## src/rtl/uart_seq_pkg.sv

```systemverilog
// Shared constants for the UART echo sequencer: FSM state codes, status
// register bit positions, default register map and the ASCII case helper.
package uart_seq_pkg;

    localparam logic [2:0] ST_IDLE     = 3'd0;
    localparam logic [2:0] ST_RX_POLL  = 3'd1;
    localparam logic [2:0] ST_RX_READ  = 3'd2;
    localparam logic [2:0] ST_TX_POLL  = 3'd3;
    localparam logic [2:0] ST_TX_WRITE = 3'd4;
    localparam logic [2:0] ST_ERROR    = 3'd5;

    localparam int RX_VALID_BIT = 0;
    localparam int TX_BUSY_BIT  = 1;

    localparam logic [31:0] DEFAULT_ADDR_STATUS = 32'h0000_0000;
    localparam logic [31:0] DEFAULT_ADDR_RXDATA = 32'h0000_0004;
    localparam logic [31:0] DEFAULT_ADDR_TXDATA = 32'h0000_0008;

    localparam logic [7:0] ASCII_LOWER_A    = 8'h61;
    localparam logic [7:0] ASCII_LOWER_Z    = 8'h7A;
    localparam logic [7:0] ASCII_CASE_DELTA = 8'h20;

    // Lower-case ASCII letters become upper case only when the switch is on.
    function automatic logic [7:0] upcase_byte(input logic [7:0] b, input logic en);
        if (en && (b >= ASCII_LOWER_A) && (b <= ASCII_LOWER_Z))
            return b - ASCII_CASE_DELTA;
        return b;
    endfunction

endpackage

```

## src/rtl/uart_seq_bus_master.sv

```systemverilog
// Single-outstanding-request bus engine: launches one read or write on start,
// holds it through stalls, reports completion and returns to idle.
module uart_seq_bus_master
    import uart_seq_pkg::*;
(
    input  logic        clk,
    input  logic        reset,
    input  logic        start,
    input  logic        is_write,
    input  logic [31:0] addr,
    input  logic [31:0] wdata,
    output logic        done,
    output logic [31:0] rdata,
    output logic        err,
    output logic        bus_ren,
    output logic        bus_wen,
    output logic [31:0] bus_addr,
    output logic [31:0] bus_wdata,
    output logic [3:0]  bus_strobe,
    input  logic [31:0] bus_rdata,
    input  logic        bus_stall,
    input  logic        bus_error
);

    logic active;

    // start is ignored while a request is in flight, so the sequencer may keep
    // it asserted through the completing cycle without launching a duplicate.
    always_ff @(posedge clk) begin
        if (reset) begin
            active     <= 1'b0;
            bus_ren    <= 1'b0;
            bus_wen    <= 1'b0;
            bus_addr   <= '0;
            bus_wdata  <= '0;
            bus_strobe <= '0;
        end else if (active) begin
            if (!bus_stall) begin
                active     <= 1'b0;
                bus_ren    <= 1'b0;
                bus_wen    <= 1'b0;
                bus_addr   <= '0;
                bus_wdata  <= '0;
                bus_strobe <= '0;
            end
        end else if (start) begin
            active     <= 1'b1;
            bus_ren    <= !is_write;
            bus_wen    <= is_write;
            bus_addr   <= addr;
            bus_wdata  <= is_write ? wdata : 32'h0;
            bus_strobe <= is_write ? 4'b0001 : 4'b0000;
        end
    end

    // A stalled cycle never completes, so an error seen under stall is ignored.
    assign done  = active && !bus_stall;
    assign err   = done && bus_error;
    assign rdata = bus_rdata;

endmodule

```

## src/rtl/uart_echo_sequencer.sv

```systemverilog
// On-board UART echo test: polls the AHBUart status, reads each received byte,
// optionally upper-cases it and writes it back once the transmitter is idle.
module uart_echo_sequencer
    import uart_seq_pkg::*;
#(
    parameter logic [31:0] ADDR_STATUS = DEFAULT_ADDR_STATUS,
    parameter logic [31:0] ADDR_RXDATA = DEFAULT_ADDR_RXDATA,
    parameter logic [31:0] ADDR_TXDATA = DEFAULT_ADDR_TXDATA,
    parameter int          POLL_LIMIT  = 1024,
    parameter int          CNT_W       = 16
) (
    input  logic             clk,
    input  logic             reset,
    input  logic             enable,
    input  logic             upcase,
    output logic             bus_ren,
    output logic             bus_wen,
    output logic [31:0]      bus_addr,
    output logic [31:0]      bus_wdata,
    output logic [3:0]       bus_strobe,
    input  logic [31:0]      bus_rdata,
    input  logic             bus_stall,
    input  logic             bus_error,
    output logic             busy,
    output logic             err_flag,
    output logic [7:0]       last_byte,
    output logic [CNT_W-1:0] echo_count,
    output logic [CNT_W-1:0] drop_count
);

    localparam int PCW = $clog2(POLL_LIMIT + 1);
    localparam logic [PCW-1:0] POLL_LAST = PCW'(POLL_LIMIT - 1);

    logic [2:0]     state;
    logic [PCW-1:0] poll_cnt;
    logic [7:0]     held_byte;

    logic        eng_start;
    logic        eng_is_write;
    logic [31:0] eng_addr;
    logic        eng_done;
    logic        eng_err;
    logic [31:0] eng_rdata;
    logic        rdata_unused;

    assign rdata_unused = ^eng_rdata[31:8];

    // Every bus-facing state simply requests its access; the engine serialises.
    always_comb begin
        eng_start    = 1'b0;
        eng_is_write = 1'b0;
        eng_addr     = ADDR_STATUS;
        case (state)
            ST_RX_POLL: begin
                eng_start = 1'b1;
                eng_addr  = ADDR_STATUS;
            end
            ST_RX_READ: begin
                eng_start = 1'b1;
                eng_addr  = ADDR_RXDATA;
            end
            ST_TX_POLL: begin
                eng_start = 1'b1;
                eng_addr  = ADDR_STATUS;
            end
            ST_TX_WRITE: begin
                eng_start    = 1'b1;
                eng_is_write = 1'b1;
                eng_addr     = ADDR_TXDATA;
            end
            default: begin
                eng_start    = 1'b0;
                eng_is_write = 1'b0;
                eng_addr     = ADDR_STATUS;
            end
        endcase
    end

    uart_seq_bus_master u_bus_master (
        .clk        (clk),
        .reset      (reset),
        .start      (eng_start),
        .is_write   (eng_is_write),
        .addr       (eng_addr),
        .wdata      ({24'h0, held_byte}),
        .done       (eng_done),
        .rdata      (eng_rdata),
        .err        (eng_err),
        .bus_ren    (bus_ren),
        .bus_wen    (bus_wen),
        .bus_addr   (bus_addr),
        .bus_wdata  (bus_wdata),
        .bus_strobe (bus_strobe),
        .bus_rdata  (bus_rdata),
        .bus_stall  (bus_stall),
        .bus_error  (bus_error)
    );

    // A bus error in any completing transfer parks the FSM in ERROR with no
    // counter update; only reset gets it out again.
    always_ff @(posedge clk) begin
        if (reset) begin
            state      <= ST_IDLE;
            poll_cnt   <= '0;
            held_byte  <= '0;
            err_flag   <= 1'b0;
            last_byte  <= '0;
            echo_count <= '0;
            drop_count <= '0;
        end else if (eng_err) begin
            state    <= ST_ERROR;
            err_flag <= 1'b1;
        end else begin
            case (state)
                ST_IDLE: begin
                    if (enable)
                        state <= ST_RX_POLL;
                end
                ST_RX_POLL: begin
                    if (eng_done)
                        state <= eng_rdata[RX_VALID_BIT] ? ST_RX_READ : ST_IDLE;
                end
                ST_RX_READ: begin
                    if (eng_done) begin
                        held_byte <= upcase_byte(eng_rdata[7:0], upcase);
                        poll_cnt  <= '0;
                        state     <= ST_TX_POLL;
                    end
                end
                ST_TX_POLL: begin
                    if (eng_done) begin
                        if (!eng_rdata[TX_BUSY_BIT]) begin
                            state <= ST_TX_WRITE;
                        end else if (poll_cnt == POLL_LAST) begin
                            poll_cnt   <= '0;
                            drop_count <= drop_count + 1'b1;
                            state      <= ST_IDLE;
                        end else begin
                            poll_cnt <= poll_cnt + 1'b1;
                        end
                    end
                end
                ST_TX_WRITE: begin
                    if (eng_done) begin
                        echo_count <= echo_count + 1'b1;
                        last_byte  <= held_byte;
                        state      <= ST_IDLE;
                    end
                end
                ST_ERROR: begin
                    state <= ST_ERROR;
                end
                default: begin
                    state <= ST_IDLE;
                end
            endcase
        end
    end

    assign busy = (state != ST_IDLE) && (state != ST_ERROR);

endmodule

```

## config.mk

```make
export PLATFORM = asap7
export DESIGN_NAME = uart_echo_sequencer
export DESIGN_NICKNAME = d
export VERILOG_FILES = /design/src/rtl/uart_seq_pkg.sv /design/src/rtl/uart_seq_bus_master.sv /design/src/rtl/uart_echo_sequencer.sv
export SDC_FILE = /design/constraint.sdc
export NUM_CORES = 1
export LEC_CHECK = 0
export BUFFER_PORTS_ARGS = -buffer_cell BUFx2_ASAP7_75t_R
export CAP_MARGIN = 20
export CORE_ASPECT_RATIO = 0.5
export CORE_UTILIZATION = 53
export CORNER = WC
export CTS_BUF_LIST = BUFx4_ASAP7_75t_R
export DETAILED_ROUTE_END_ITERATION = 8
export GPL_TIMING_DRIVEN = 0
export PLACE_DENSITY = 0.83
export SLEW_MARGIN = 30
export SYNTH_ARGS = -nofsm -noshare
export SYNTH_HDL_FRONTEND = slang
export SYNTH_SLANG_ARGS = --single-unit
export TNS_END_PERCENT = 50
```

## constraint.sdc

```tcl
# times in ps, capacitances in fF
create_clock -name clk -period 630 [get_ports clk]
set_clock_uncertainty 15 [all_clocks]
set_input_delay 126 -clock clk [delete_from_list [all_inputs] [get_ports clk]]
set_output_delay 126 -clock clk [all_outputs]
set_load 5 [all_outputs]
```

==> out/results.ini <==
[outcome]
outcome = complete, no violations

[global_routing]
grt_max_degree = 14
grt-busiest-layer = M2
grt_pass1_vias = 3920
grt_usage = 0.08285
use_m2 = 0.1765
grt_overflow = 0
grt_pass1_wl_mm = 1.700
use_m3 = 0.1536
grtUsagem4 = 0.04424

[synth]
yosys.cell_count.top_type = BUFx2
syn_area_sq_um = 57.71
yosys-top-cells-count = 96 x BUFx2, 75 x DFFHQNx1, 75 x INVx1
yosysWarnings = 1
synth_area_per_cell_sq_um = 0.1195
ys_seq_elements = 75
yosysSeqAreaShare = 0.3790
yosysTopAreaCellShare = 0.3790
syn_inst = 483
async_flop_share = 0
ys.flop_type = DFFHQNx1
synth_top_area_cell = DFFHQNx1
synth.distinct_cells = 34
synth.area.top_cells = DFFHQNx1 38%, BUFx2 12%, INVx1 5.7%

[clock_network]
ctsHoldBuffers = 0
cts_tree = done
clk_path_buf_depth = 2
cts_sinks = 75
clk_pin_slew_ps = 36
postCtsSetupBuffers = 0
h-tree-depth = 3
insertion_delay_ps = 92
cts_resized = 0
cts_made_buffers = 9
clockRootBuffer = BUFx4

[power_and_ir_drop]
leakagePower_uw = 1.011
powerDensity_mw_per_mm2 = 4242
fin_total_pwr_uw = 289.0
irDropWorstVdd_uv = 2322

[finish]
antenna_cells = 0
n_fill_cell = 607
final_layout_size_suffix_gt1_frac = 0.4398
nets = 656
utilization = 0.6363
synthToLayoutAreaGrowth_pct = 18.06

[critical_path]
setup.worst_path.start_class = flop
cpMaxStageDelayCell = DFFHQNx1
cp.required_ps = 687
crit_family = simple AND/OR/NAND/NOR gates
endpoint_kind = flop
arrival_ps = 603
timing.rr.end = drop_count[8]$_SDFFE_PP0P_
critPathBufInv = 1
timing.critical_path.mode_cell = OR5x1
r2r_start = poll_cnt[0]$_SDFFE_PP0P_
r2r_slack_ps = 83
critical_path_cell_count = 6
reg2reg_depth = 6
crit_chain = OR4x2, OR5x1, BUFx6f, OR5x1, OR4x1, NAND2x2
max_stage_delay_ps = 107
path_max_fanout = 10
critPathKind = flop to flop

[detailed_routing]
drc = 0
wl_mm = 1.058
firstDrtPassIters = 3
drt-initial-drc-count = 131
viasPerCell = 6.069
wl_per_cell_microns = 1.563
dr_total_vias = 4109
detail-route-antenna-nets = 0

[min_path]
hold_path_class = input port to flop
min_delay_path_depth = 3
hold_end = drop_count[8]$_SDFFE_PP0P_
min_from = reset

[sta]
max_slew.worst_pin.slew_ps = 122.9
setup-violations-final = 0
slew_violations = 0
period_minus_slack_ps = 546.6
slew_headroom = 0.6158
setup_slack_ps = 83.35
rsz0062_at_grt = false
fin_crit_sh = 0.8677
tns_ps = 0
max_freq_mhz = 1829
final_hold_viol_count = 0
holdWs_ps = 56.39

[placed_design]
io_buffer_count = 68
place.gp.congestion = 0.5465
hpwl_microns = 823.9
place_ws_ps = 44.23

[floorplan]
initial_utilization = 0.5389
ios = 150
num_rows = 27
core_area_sq_um = 107.1
die_y_microns = 9.378
design.die.area_sq_um = 157.1
die_w_microns = 16.76

[flow_run]
maxCapViolCount = 0

[worst min-delay path, stage by stage]
cell and delay, ps:
BUFx2 23, OR4x1 28, NAND2x2 12
[through the flow]
step	instances	area, sq um
after floorplan	539	60.16
after global placement	661	66.69
after detailed placement	661	66.69
after CTS	677	68.13
after global routing	677	68.13
final	677	68.13
[kinds of logic (layout without fill, tap and decap cells)]
kind of cell,count (synthesis),after routing,share of synthesized area
buf+inv,172,256,0.1806
simple gates,153,153,0.2532
flops,75,75,0.3790
compound gates,62,62,0.1314
xor+xnor,19,19,0.05280
fa+ha+maj,1,1,0.002274
other cells,1,57,0.0007580
[cell type report]
class	count	area, sq um	share of cell area
multi-input combinational	235	25.37	0.3724
inverter	75	3.281	0.04815
clock buffer	9	0.9185	0.01348
sequential	75	21.87	0.3210
tap	54	1.575	0.02311
tie	57	2.493	0.03659
clock inverter	7	0.5249	0.007704
timing repair buffer	68	4.957	0.07276
buffer	97	7.144	0.1049
[worst max path at each step]
stage | slack [ps] | end | startpoint
6_report | 83 | drop_count[8]$_SDFFE_PP0P_ | poll_cnt[0]$_SDFFE_PP0P_
5_1_grt | 74 | drop_count[8]$_SDFFE_PP0P_ | poll_cnt[0]$_SDFFE_PP0P_
4_1_cts | 83 | drop_count[8]$_SDFFE_PP0P_ | poll_cnt[0]$_SDFFE_PP0P_
3_5_place_dp | 44 | drop_count[6]$_SDFFE_PP0P_ | bus_stall
3_3_place_gp | 46 | drop_count[9]$_SDFFE_PP0P_ | bus_stall
2_1_floorplan | 109 | drop_count[8]$_SDFFE_PP0P_ | poll_cnt[0]$_SDFFE_PP0P_
[sequential cells by signal, indices dropped and copies added, names as in the netlist]
signal                  flops
drop_count                 16
echo_count                 16
poll_cnt                   11
held_byte                   8
last_byte                   8
u_bus_master.bus_wdata      8
state                       3
u_bus_master.bus_addr       2
err_flag                    1
u_bus_master.active         1
u_bus_master.bus_ren        1
[layout by cell type (no fill, tap or decap), drive strengths merged, types with 8 or more instances in the layout]
cell type  instances
XNOR2             15
OR3               25
TIELO             57
INV               82
OAI21             12
OA211             19
OR4               16
AND2              29
OAI22              8
AND3              17
OR5               11
NAND2             30
NOR2               9
BUF              174
OA21               9
DFFHQN            75
[metal layers]
metal  wire length [microns]  vias to the layer above
M2                       418                     2077
M1                         -                     1719
M4                       131                       64
M5                        52                        0
M7                         0                        -
M6                         0                        0
M3                       455                      249
[where the power goes]
group	internal, uW	switching [uW]	total, uW
Sequential	120	3.70	124
Clock	23.7	40.0	63.7
Combinational	38.3	62.4	102
Power figures use the tool's default switching activity.
